File: config.mk
export PLATFORM = asap7
export DESIGN_NAME = fft4_group_serializer
export DESIGN_NICKNAME = d
export VERILOG_FILES = /design/src/rtl/fft_pkg.sv /design/src/rtl/grp_fifo.sv /design/src/rtl/fft4_group_serializer.sv
export SDC_FILE = /design/constraint.sdc
export NUM_CORES = 1
export LEC_CHECK = 0
export ABC_AREA = 1
export BUFFER_PORTS_ARGS = -buffer_cell BUFx2_ASAP7_75t_R
export CAP_MARGIN = 20
export CORE_AREA = 1 1 44.7 44.9
export CORNER = WC
export CTS_CLUSTER_DIAMETER = 50
export DETAILED_ROUTE_END_ITERATION = 8
export DIE_AREA = 0 0 45.7 45.9
export PLACE_DENSITY = 0.64
export SYNTH_ARGS = -nofsm -noshare
export SYNTH_HDL_FRONTEND = slang
export SYNTH_SLANG_ARGS = --single-unit
File: constraint.sdc
# times in ps, capacitances in fF
create_clock -name clk -period 873 [get_ports clk]
set_clock_uncertainty 10 [all_clocks]
set_input_delay 174.6 -clock clk [delete_from_list [all_inputs] [get_ports clk]]
set_output_delay 174.6 -clock clk [all_outputs]
set_load 1 [all_outputs]
File: src/rtl/fft_pkg.sv
// Shared types for the FFT4 output path: complex sample, four-sample group, read FSM states.
package fft_pkg;

    localparam int unsigned DATA_W    = 27;
    localparam int unsigned IDX_W     = 11;
    localparam int unsigned GRP_DEPTH = 4;
    localparam int unsigned PTR_W     = $clog2(GRP_DEPTH);

    typedef struct packed {
        logic signed [DATA_W-1:0] r;
        logic signed [DATA_W-1:0] i;
    } cplx_t;

    typedef struct packed {
        cplx_t [3:0]       s;
        logic [IDX_W-1:0]  idx;
    } grp4_t;

    typedef enum logic {
        StIdle,
        StSerial
    } ser_state_e;

endpackage

File: src/rtl/grp_fifo.sv
// Synchronous FIFO of four-sample groups; exposes the head and the entry behind it.
module grp_fifo
    import fft_pkg::*;
#(
    parameter int unsigned DEPTH = GRP_DEPTH
) (
    input  logic                     clk,
    input  logic                     rst_n,
    input  logic                     push,
    input  grp4_t                    push_data,
    input  logic                     pop,
    output grp4_t                    head,
    output grp4_t                    head_next,
    output logic [$clog2(DEPTH):0]   level,
    output logic                     full
);

    localparam int unsigned PtrW = $clog2(DEPTH);
    localparam int unsigned LvlW = PtrW + 1;

    grp4_t            mem [DEPTH];
    logic [PtrW-1:0]  wr_ptr_q, rd_ptr_q;
    logic [LvlW-1:0]  level_q, level_d;
    logic             do_push, do_pop;

    assign full    = (level_q == LvlW'(DEPTH));
    assign do_pop  = pop && (level_q != '0);
    // A pop in the same cycle frees a slot, so a full FIFO still accepts.
    assign do_push = push && (!full || do_pop);

    always_comb begin
        level_d = level_q;
        case ({do_push, do_pop})
            2'b10:   level_d = level_q + LvlW'(1);
            2'b01:   level_d = level_q - LvlW'(1);
            default: level_d = level_q;
        endcase
    end

    always_ff @(posedge clk or negedge rst_n) begin
        if (!rst_n) begin
            wr_ptr_q <= '0;
            rd_ptr_q <= '0;
            level_q  <= '0;
        end else begin
            if (do_push) wr_ptr_q <= wr_ptr_q + PtrW'(1);
            if (do_pop)  rd_ptr_q <= rd_ptr_q + PtrW'(1);
            level_q <= level_d;
        end
    end

    always_ff @(posedge clk) begin
        if (do_push) mem[wr_ptr_q] <= push_data;
    end

    assign head      = mem[rd_ptr_q];
    assign head_next = mem[rd_ptr_q + PtrW'(1)];
    assign level     = level_q;

endmodule

File: src/rtl/fft4_group_serializer.sv
// Buffers FFT4 result groups and streams them out one complex sample per cycle.
module fft4_group_serializer
    import fft_pkg::*;
#(
    parameter int unsigned DATA_WIDTH = DATA_W,
    parameter int unsigned IDX_WIDTH  = IDX_W,
    parameter int unsigned DEPTH      = GRP_DEPTH
) (
    input  logic                    clk,
    input  logic                    rst_n,
    input  logic                    in_valid,
    input  logic [IDX_WIDTH-1:0]    in_index,
    input  logic [DATA_WIDTH-1:0]   in0_r,
    input  logic [DATA_WIDTH-1:0]   in0_i,
    input  logic [DATA_WIDTH-1:0]   in1_r,
    input  logic [DATA_WIDTH-1:0]   in1_i,
    input  logic [DATA_WIDTH-1:0]   in2_r,
    input  logic [DATA_WIDTH-1:0]   in2_i,
    input  logic [DATA_WIDTH-1:0]   in3_r,
    input  logic [DATA_WIDTH-1:0]   in3_i,
    input  logic                    out_ready,
    input  logic                    clr_ovf,
    output logic                    out_valid,
    output logic [DATA_WIDTH-1:0]   out_r,
    output logic [DATA_WIDTH-1:0]   out_i,
    output logic [IDX_WIDTH+1:0]    out_index,
    output logic                    full,
    output logic                    overflow,
    output logic [$clog2(DEPTH):0]  level
);

    localparam int unsigned LvlW = $clog2(DEPTH) + 1;

    grp4_t                  grp_in, head, head_next, src;
    ser_state_e             state_q, state_d;
    logic [1:0]             k_q, k_d;
    logic [DATA_WIDTH-1:0]  out_r_d, out_i_d;
    logic [IDX_WIDTH+1:0]   out_index_d;
    logic                   overflow_d;
    logic                   pop, drop, load;

    always_comb begin
        grp_in.s[0].r = in0_r;
        grp_in.s[0].i = in0_i;
        grp_in.s[1].r = in1_r;
        grp_in.s[1].i = in1_i;
        grp_in.s[2].r = in2_r;
        grp_in.s[2].i = in2_i;
        grp_in.s[3].r = in3_r;
        grp_in.s[3].i = in3_i;
        grp_in.idx    = in_index;
    end

    assign pop  = (state_q == StSerial) && out_ready && (k_q == 2'd3);
    assign drop = in_valid && full && !pop;

    grp_fifo #(
        .DEPTH (DEPTH)
    ) u_fifo (
        .clk       (clk),
        .rst_n     (rst_n),
        .push      (in_valid),
        .push_data (grp_in),
        .pop       (pop),
        .head      (head),
        .head_next (head_next),
        .level     (level),
        .full      (full)
    );

    always_comb begin
        state_d     = state_q;
        k_d         = k_q;
        src         = head;
        load        = 1'b0;
        out_r_d     = out_r;
        out_i_d     = out_i;
        out_index_d = out_index;
        unique case (state_q)
            StIdle: begin
                if (level != '0) begin
                    state_d = StSerial;
                    k_d     = 2'd0;
                    load    = 1'b1;
                end
            end
            StSerial: begin
                if (out_ready) begin
                    if (k_q != 2'd3) begin
                        k_d  = k_q + 2'd1;
                        load = 1'b1;
                    end else begin
                        k_d = 2'd0;
                        // Head is being popped; the entry behind it follows without a bubble.
                        if (level > LvlW'(1)) begin
                            src  = head_next;
                            load = 1'b1;
                        end else begin
                            state_d = StIdle;
                        end
                    end
                end
            end
            default: state_d = StIdle;
        endcase
        if (load) begin
            out_r_d     = src.s[k_d].r;
            out_i_d     = src.s[k_d].i;
            out_index_d = {src.idx, k_d};
        end
    end

    always_comb begin
        overflow_d = overflow;
        if (drop)         overflow_d = 1'b1;
        else if (clr_ovf) overflow_d = 1'b0;
    end

    always_ff @(posedge clk or negedge rst_n) begin
        if (!rst_n) begin
            state_q   <= StIdle;
            k_q       <= 2'd0;
            out_r     <= '0;
            out_i     <= '0;
            out_index <= '0;
            overflow  <= 1'b0;
        end else begin
            state_q   <= state_d;
            k_q       <= k_d;
            out_r     <= out_r_d;
            out_i     <= out_i_d;
            out_index <= out_index_d;
            overflow  <= overflow_d;
        end
    end

    assign out_valid = (state_q == StSerial);

endmodule

File: asap7_excerpts/config.mk
# From asap7/config.mk (excerpt)
# The design's config.mk overrides what is set with ?=.
export DONT_USE_CELLS          = *x1p*_ASAP7* *xp*_ASAP7*
export DONT_USE_CELLS          += SDF* ICG*
export IO_PLACER_H             ?= M4
export IO_PLACER_V             ?= M5
export PLACE_DENSITY ?= 0.60
export MIN_ROUTING_LAYER       ?= M2
export MIN_CLK_ROUTING_LAYER   ?= M4
export MAX_ROUTING_LAYER       ?= M7
File: asap7_excerpts/tech.lef
# From asap7/lef/asap7_tech_1x_201209.lef (excerpt)
LAYER M1
  TYPE ROUTING ;
  DIRECTION VERTICAL ;
  PITCH 0.036 ;
  WIDTH 0.018 ;
END M1
LAYER M2
  TYPE ROUTING ;
  DIRECTION HORIZONTAL ;
  WIDTH 0.018 ;
  PITCH 0.045 0.036 ;
END M2
LAYER M3
  TYPE ROUTING ;
  DIRECTION VERTICAL ;
  PITCH 0.036 ;
  WIDTH 0.018 ;
END M3
LAYER M4
  TYPE ROUTING ;
  DIRECTION HORIZONTAL ;
  PITCH 0.048 ;
  WIDTH 0.024 ;
END M4
LAYER M5
  TYPE ROUTING ;
  DIRECTION VERTICAL ;
  PITCH 0.048 ;
  WIDTH 0.024 ;
END M5
LAYER M6
  TYPE ROUTING ;
  DIRECTION HORIZONTAL ;
  PITCH 0.064 ;
  WIDTH 0.032 ;
END M6
LAYER M7
  TYPE ROUTING ;
  DIRECTION VERTICAL ;
  PITCH 0.064 ;
  WIDTH 0.032 ;
  TYPE ROUTING ;
  DIRECTION VERTICAL ;
END M7
# From asap7/lef/asap7sc7p5t_28_R_1x_220121a.lef (excerpt)
SITE asap7sc7p5t
  CLASS CORE ;
  SIZE 0.054 BY 0.270 ;
END asap7sc7p5t
File: asap7_excerpts/setRC.tcl
# From asap7/setRC.tcl (excerpt)
# Resistance in kohm and capacitance in fF, per um of wire. Final timing uses extracted values instead.
set_layer_rc -layer M2 -resistance 4.62311E-02 -capacitance 1.84542E-01
set_layer_rc -layer M3 -resistance 3.63251E-02 -capacitance 1.53955E-01
set_layer_rc -layer M4 -resistance 2.03083E-02 -capacitance 1.89434E-01
set_layer_rc -layer M5 -resistance 1.93005E-02 -capacitance 1.71593E-01
set_layer_rc -layer M6 -resistance 1.18619E-02 -capacitance 1.76146E-01
set_layer_rc -layer M7 -resistance 1.25311E-02 -capacitance 1.47030E-01
set_wire_rc -signal -resistance 3.23151E-02 -capacitance 1.73323E-01
set_wire_rc -clock -resistance 5.13971E-02 -capacitance 1.44549E-01
File: asap7_excerpts/cells.lib
/* Parts of the Liberty data used for synthesis and timing (excerpt, values as in the source). It
   holds, for a selection of cell families, the type with the most instances after synthesis. It
   also covers part of the worst setup path after layout. Delay tables are given for some arcs of
   that path. The other tables are samples, cut to their first index points. All files have the
   units and conditions of the first. Other cells, attributes and tables are omitted. */
/* asap7/lib/NLDM/asap7sc7p5t_AO_RVT_SS_nldm_211120.lib.gz */
library (asap7sc7p5t_AO_RVT_SS_nldm_211120) {
  delay_model : table_lookup;
  capacitive_load_unit (1,ff);
  leakage_power_unit : "1pW";
  time_unit : "1ps";
  voltage_unit : "1V";
  nom_temperature : 100;
  nom_voltage : 0.63;
  operating_conditions (PVT_0P63V_100C) {
    process : 1;
    temperature : 100;
    voltage : 0.63;
  }
  lu_table_template (delay_template_7x7_x1) {
    variable_1 : input_net_transition;
    variable_2 : total_output_net_capacitance;
  }
  cell (AO21x1_ASAP7_75t_R) {
    area : 0.08748;
    leakage_power () {
      value : 1595.57;
    }
    pin (Y) {
      direction : output;
      function : "(A1 * A2) + (B)";
    }
    pin (A1) {
      direction : input;
      capacitance : 0.514506;
    }
    pin (A2) {
      direction : input;
      capacitance : 0.528252;
    }
    pin (B) {
      direction : input;
      capacitance : 0.529141;
    }
  }
  cell (AOI211x1_ASAP7_75t_R) {
    area : 0.17496;
    pin (Y) {
      direction : output;
      function : "(!A1 * !B * !C) + (!A2 * !B * !C)";
      timing () {
        related_pin : "A2";
        timing_sense : negative_unate;
        timing_type : combinational;
        cell_fall (delay_template_7x7_x1) {
          index_1 ("5, 10, 20, 40, 80, 160, 320");
          index_2 ("0.72, 1.44, 2.88, 5.76, 11.52, 23.04, 46.08");
          values ( \
            "20.693, 27.2204, 40.0144, 65.2986, 115.621, 216.016, 416.65", \
            "22.1795, 28.7301, 41.5205, 66.8156, 117.127, 217.537, 418.15", \
            "25.3933, 31.9977, 44.7883, 70.1771, 120.42, 220.757, 421.344", \
            "32.2798, 38.9052, 51.6994, 76.8489, 127.073, 227.343, 427.948", \
            "43.2358, 51.6039, 65.8534, 91.2087, 141.285, 241.168, 441.396", \
            "58.7944, 70.0529, 88.9804, 119.217, 169.525, 268.992, 468.381", \
            "81.6399, 96.4363, 121.472, 161.223, 224.27, 324.344, 524.703" \
          );
        }
      }
    }
    pin (A1) {
      direction : input;
      capacitance : 0.760731;
    }
    pin (A2) {
      direction : input;
      capacitance : 0.842862;
    }
    pin (B) {
      direction : input;
      capacitance : 0.820116;
    }
    pin (C) {
      direction : input;
      capacitance : 0.904409;
    }
  }
}
/* asap7/lib/NLDM/asap7sc7p5t_INVBUF_RVT_SS_nldm_220122.lib.gz */
library (asap7sc7p5t_INVBUF_RVT_SS_nldm_211120) {
  lu_table_template (delay_template_7x7_x1) {
    variable_1 : input_net_transition;
    variable_2 : total_output_net_capacitance;
  }
  cell (INVx1_ASAP7_75t_R) {
    area : 0.04374;
    pin (Y) {
      direction : output;
      function : "!A";
      timing () {
        related_pin : "A";
        timing_sense : negative_unate;
        timing_type : combinational;
        cell_rise (delay_template_7x7_x1) {
          index_1 ("5, 10, 20, 40, 80, 160, 320");
          index_2 ("0.72, 1.44, 2.88, 5.76, 11.52, 23.04, 46.08");
          values ( \
            "9.93603, 14.6233, 23.8787, 42.3144, 79.1168, 152.711, 299.817", \
            "11.7055, 16.4251, 25.6911, 44.1006, 80.8881, 154.471, 301.598", \
            "15.21, 20.0288, 29.3156, 47.7034, 84.4857, 158.116, 305.027", \
            "20.1677, 26.8262, 36.9058, 55.3468, 92.0173, 165.379, 312.396", \
            "26.7299, 36.0015, 49.924, 70.5385, 107.323, 180.453, 327.172", \
            "35.0102, 47.861, 67.3146, 96.2208, 137.845, 211.234, 357.597", \
            "45.5214, 63.2034, 89.6068, 130.32, 188.379, 272.288, 419.513" \
          );
        }
      }
    }
    pin (A) {
      direction : input;
      capacitance : 0.578766;
    }
  }
}
/* asap7/lib/NLDM/asap7sc7p5t_SEQ_RVT_SS_nldm_220123.lib */
library (asap7sc7p5t_SEQ_RVT_SS_nldm_220123) {
  power_lut_template (passive_power_template_7x1) {
    variable_1 : input_transition_time;
  }
  cell (DFFHQNx1_ASAP7_75t_R) {
    area : 0.2916;
    leakage_power () {
      value : 3148.24;
    }
    pin (QN) {
      direction : output;
      function : "IQN";
    }
    pin (CLK) {
      direction : input;
      capacitance : 0.446638;
      internal_power () {
        when : "(!D * !QN)";
        fall_power (passive_power_template_7x1) {
          index_1 ("5, 10");
          values ( \
            "0.451302, 0.449199" \
          );
        }
      }
    }
    pin (D) {
      direction : input;
      capacitance : 0.524726;
    }
    ff (IQN,IQNN) {
      clocked_on : "CLK";
      next_state : "!D";
    }
  }
}
/* asap7/lib/NLDM/asap7sc7p5t_SIMPLE_RVT_SS_nldm_211120.lib.gz */
library (asap7sc7p5t_SIMPLE_RVT_SS_nldm_211120) {
  lu_table_template (delay_template_7x7_x1) {
    variable_1 : input_net_transition;
    variable_2 : total_output_net_capacitance;
  }
  power_lut_template (power_template_7x7_x1) {
    variable_1 : input_transition_time;
    variable_2 : total_output_net_capacitance;
  }
  cell (NOR2x1_ASAP7_75t_R) {
    area : 0.08748;
    leakage_power () {
      value : 1352.53;
    }
    pin (Y) {
      direction : output;
      function : "(!A * !B)";
      timing () {
        related_pin : "A";
        timing_sense : negative_unate;
        timing_type : combinational;
        cell_fall (delay_template_7x7_x1) {
          index_1 ("5, 10, 20, 40, 80, 160, 320");
          index_2 ("0.72, 1.44, 2.88, 5.76, 11.52, 23.04, 46.08");
          values ( \
            "12.0386, 15.6286, 22.8026, 36.8278, 64.767, 120.513, 231.886", \
            "13.7228, 17.4208, 24.5666, 38.6405, 66.4963, 122.243, 233.643", \
            "17.4058, 21.118, 28.2535, 42.3532, 70.3399, 125.952, 237.205", \
            "23.6587, 28.3449, 35.9602, 49.8647, 77.89, 133.478, 244.721", \
            "32.5823, 38.8807, 49.1963, 65.5221, 93.3472, 148.663, 259.699", \
            "45.3184, 54.0087, 68.5181, 90.6727, 124.382, 180.645, 290.304", \
            "63.9678, 75.7201, 95.4401, 126.185, 173.026, 242.659, 353.637" \
          );
        }
      }
      internal_power () {
        related_pin : "B";
        rise_power (power_template_7x7_x1) {
          index_1 ("5, 10, 20");
          index_2 ("0.72, 1.44");
          values ( \
            "0.179063, 0.181669", \
            "0.174262, 0.177388", \
            "0.170389, 0.172932" \
          );
        }
      }
    }
    pin (A) {
      direction : input;
      capacitance : 0.940205;
    }
    pin (B) {
      direction : input;
      capacitance : 0.955654;
    }
  }
}
The excerpt's cells in the synthesized netlist
instances and area
  cell              number  total area (um2)
  NOR2x1            1294    113.199
  AO21x1            1177    102.964
  DFFHQNx1          908     264.773
  INVx1             197     8.617
  AOI211x1          41      7.173
  other types (34)  1882    225.261
  total             5499    721.987

Worst setup path after layout, arc by arc
Loads are pin plus wire capacitance. Wire resistance can move a delay away from a plain table lookup.

start of the path
  path type = register -> register
  clock arrival at the launching flip-flop = 131.9 ps

arcs
  cell         timing arc  edges         input wire delay (ps)  slew at the input (ps)  fanout  load (fF)  cell delay (ps)  arrival at the output (ps)
  DFFASRHQNx1  CLK to QN   rise to fall  0.0                    22.7                    2       3.45       114.4            246.2
  BUFx6f       A to Y      fall to fall  0.1                    66.4                    54      52.12      79.2             325.6
  NOR2x1       A to Y      fall to rise  8.2                    109.1                   10      11.95      111.8            445.7
  NOR2x1       A to Y      rise to fall  1.6                    189.8                   6       7.85       109.9            557.1
  INVx1        A to Y      fall to rise  0.5                    125.9                   6       7.74       97.8             655.4
  AOI211x1     A2 to Y     rise to fall  2.4                    138.3                   1       1.01       58.8             716.7
  OAI21x1      A2 to Y     fall to rise  0.1                    60.8                    1       1.63       33.2             750.0
  NAND2x1      A to Y      rise to fall  0.3                    47.1                    1       0.98       20.8             771.0
  AOI21x1      A2 to Y     fall to rise  0.1                    19.5                    1       0.64       18.2             789.3

end of the path
  arrival time = 789.3 ps
  required time = 955.0 ps
  slack = 165.7 ps

==> results.yml <==
run_status:
  status: "completed"
logic_synthesis:
  synth.avg_cell_area_um2: 0.131
  syn_area_um2: 722
  synth.distinct_cells: 39
  yosysSeqAreaShare_pct: 40.8
  synth_cells: 5499
  ys_seq_elements: 986
  yosys_warnings: 1
routing:
  vias: 49000
  wl_per_cell_um: 3.26
  drt_pass1_iterations: 6
  postRouteAntennaNets: 0
  viasPerCell: 8.02
  drt_iter0_markers: 974
  drc: 0
  wl_um: 19900
power:
  leakagePower_uw: 8.23
  ir_worst_vdd_uv: 3670
  pwr_density_cell_nw_per_um2: 9320
grt:
  grt_pass1_vias: 41900
  grt_max_degree: 75
  grt_use_total_pct: 11.0
  grt_pass1_wl_um: 28000
  grt_overflow: 0
timing:
  min_period_over_period_pct: 81.0
  setup_tns_ps: 0
  fmax_mhz: 1410
  hold_ws_ps: 68.1
  drv_slew: 0
  setup_viol: 0
  tightest_slew_ps: 288
  slew_headroom_pct: 9.92
  min_period_ps: 707
  grt_setup_unrepaired: "no"
  hold_viol_final: 0
cts:
  cts_setup_buffers: 0
  clockBufferDepth: 3
  clock-sinks: 986
  hold_buffers: 0
  insertion_delay_ps: 133
  postCtsResizedCells: 0
  cts_made_buffers: 57
  cts_tree: "done"
  htreeDepth: 2
  clk_pin_slew_ps: 23
  cts_root_buf: "BUFx16f"
setup_path:
  end_kind: "flip-flop"
  worstSetupPathType: "flip-flop to flip-flop"
  cp.required_ps: 955
  critPathLaunchType: "flip-flop"
  cp_max_fo: 54
  critPathMostFrequentCell: "NOR2x1"
  arrival_ps: 789
  crit_chain: "BUFx6f, NOR2x1, NOR2x1, INVx1, AOI211x1, OAI21x1, NAND2x1, AOI21x1"
  worst_path_max_delay_cell: "DFFASRHQNx1"
  slowest_delay_ps: 114
finish:
  n_antenna_cell: 0
  most-common-layout-cells: "NOR2x1, AO21x1, DFFHQNx1, BUFx2, OAI21x1"
  areaGrowthSynthToFinish_pct: 5.89
  seq_area_um2: 294
  fillCellCount: 9018
  multiInputGateArea_um2: 374
  layout.nets: 5883
  final_cell_area_um2: 764
  final_common_cell: "NOR2x1"
  drive_gt1_share_pct: 17.5
placed_design:
  gp_congestion: 0.583
  io_buffers: 304
  place_area_um2: 732
  hpwl_um: 14100
die:
  core_area_um2: 1910
  initial_core_util_pct: 37.8
  num_rows: 162
  num_io_pins: 305
  die-area_um2: 2100
  die_w_um: 45.7
  chipHeight_um: 45.9
run:
  max_cap_viol_count: 0
min_path:
  hold_path.class: "input pin to flip-flop"
[cell usage after synthesis (all sizes together)]
master,count,area share [%]
NOR3,9,0.20
AOI221,3,0.085
AOI22,90,1.8
AO21,1223,15
OAI22,93,1.9
BUF,450,6.1
AND3,39,0.47
NAND3,24,0.53
INV,203,1.2
NOR2,1298,16
NAND2,184,2.3
OA211,3,0.048
OR3,14,0.17
AND2,174,2.1
XOR2,6,0.13
AOI211,41,0.99
OA21,134,1.9
OAI21,271,4.4
AOI21,196,3.2
DFFASRHQN,78,4.1
TIEHI,1,0.0061
OR2,16,0.19
DFFHQN,908,37
AO32,3,0.048
XNOR2,1,0.022
OR5,1,0.016
AO22,21,0.38
OA22,15,0.30
[flip-flops by register name (all words and copies together), names as in the netlist]
register,flops
u_fifo.rd_ptr_q,2
u_fifo.level,3
k_q,2
u_fifo.mem,908
overflow,1
out_valid,1
out_i,27
out_r,27
out_index,13
u_fifo.wr_ptr_q,2
[critical path, delay by kind of cell, from the launching register on]
| kind | cells | cell delay, ps |
|---|---|---|
| DFF | 1 | 114 |
| AOI/OAI and AO/OA | 3 | 110 |
| buffers and inverters | 2 | 177 |
| and+or+nand+nor | 3 | 242 |
[metal layers]
layer / global-route usage [%] / wire length, um
M6: 0 / 0
M4: 4.45 / 2440
M3: 20.3 / 8700
M2: 25.6 / 7610
M7: 0 / 0
M5: 4.01 / 1130
[path summary, 6_finish.rpt]
path,from,end,slack (ps),cells after the start
max,u_fifo.rd_ptr_q[1],out_r[2],166,8
min,clr_ovf,overflow,68,3
max reg2reg,u_fifo.rd_ptr_q[1],out_r[2],166,8
min reg2reg,out_index[6],out_index[6],73,1
max in group asynchronous,rst_n,out_r[4],581,2
min in group asynchronous,rst_n,out_index[11],70,1
[cell families after synthesis]
group	synth area share, %
AND/OR/NAND/NOR	21.8
flip-flops	40.8
XOR/XNOR	0.155
buffers and inverters	7.39
AO/OA/AOI/OAI	29.9
other	0.00606
[through the flow]
stage | util (%) | instances | setup slack [ps] | total power (uW)
2_1_floorplan | - | 5576 | 337 | 5630
3_3_place_gp | 38.3 | 5997 | 160 | 6090
3_5_place_dp | 38.3 | 5997 | 156 | 6120
4_1_cts | 40.0 | 6105 | 169 | 7110
5_1_grt | 40.1 | 6106 | 140 | 7370
6_report | 40.1 | 6106 | 166 | 7120
[report_power, final]
| part | internal (uW) | switching, uW | leakage [uW] |
|---|---|---|---|
| sequential | 2070 | 427 | 2.94 |
| clock | 614 | 392 | 0.697 |
| combinational | 1630 | 1980 | 4.59 |
[cell type report]
| cell class | count | area share [%] |
|---|---|---|
| clock buffer | 88 | 3.95 |
| clock inverter | 20 | 0.309 |
| inverter | 203 | 1.20 |
| multi-input combinational | 3859 | 49.0 |
| sequential | 986 | 38.5 |
| tap | 406 | 1.55 |
| tie | 78 | 0.446 |
| timing repair buffer | 466 | 5.09 |
Note: power is estimated with default switching activity, not from simulation.
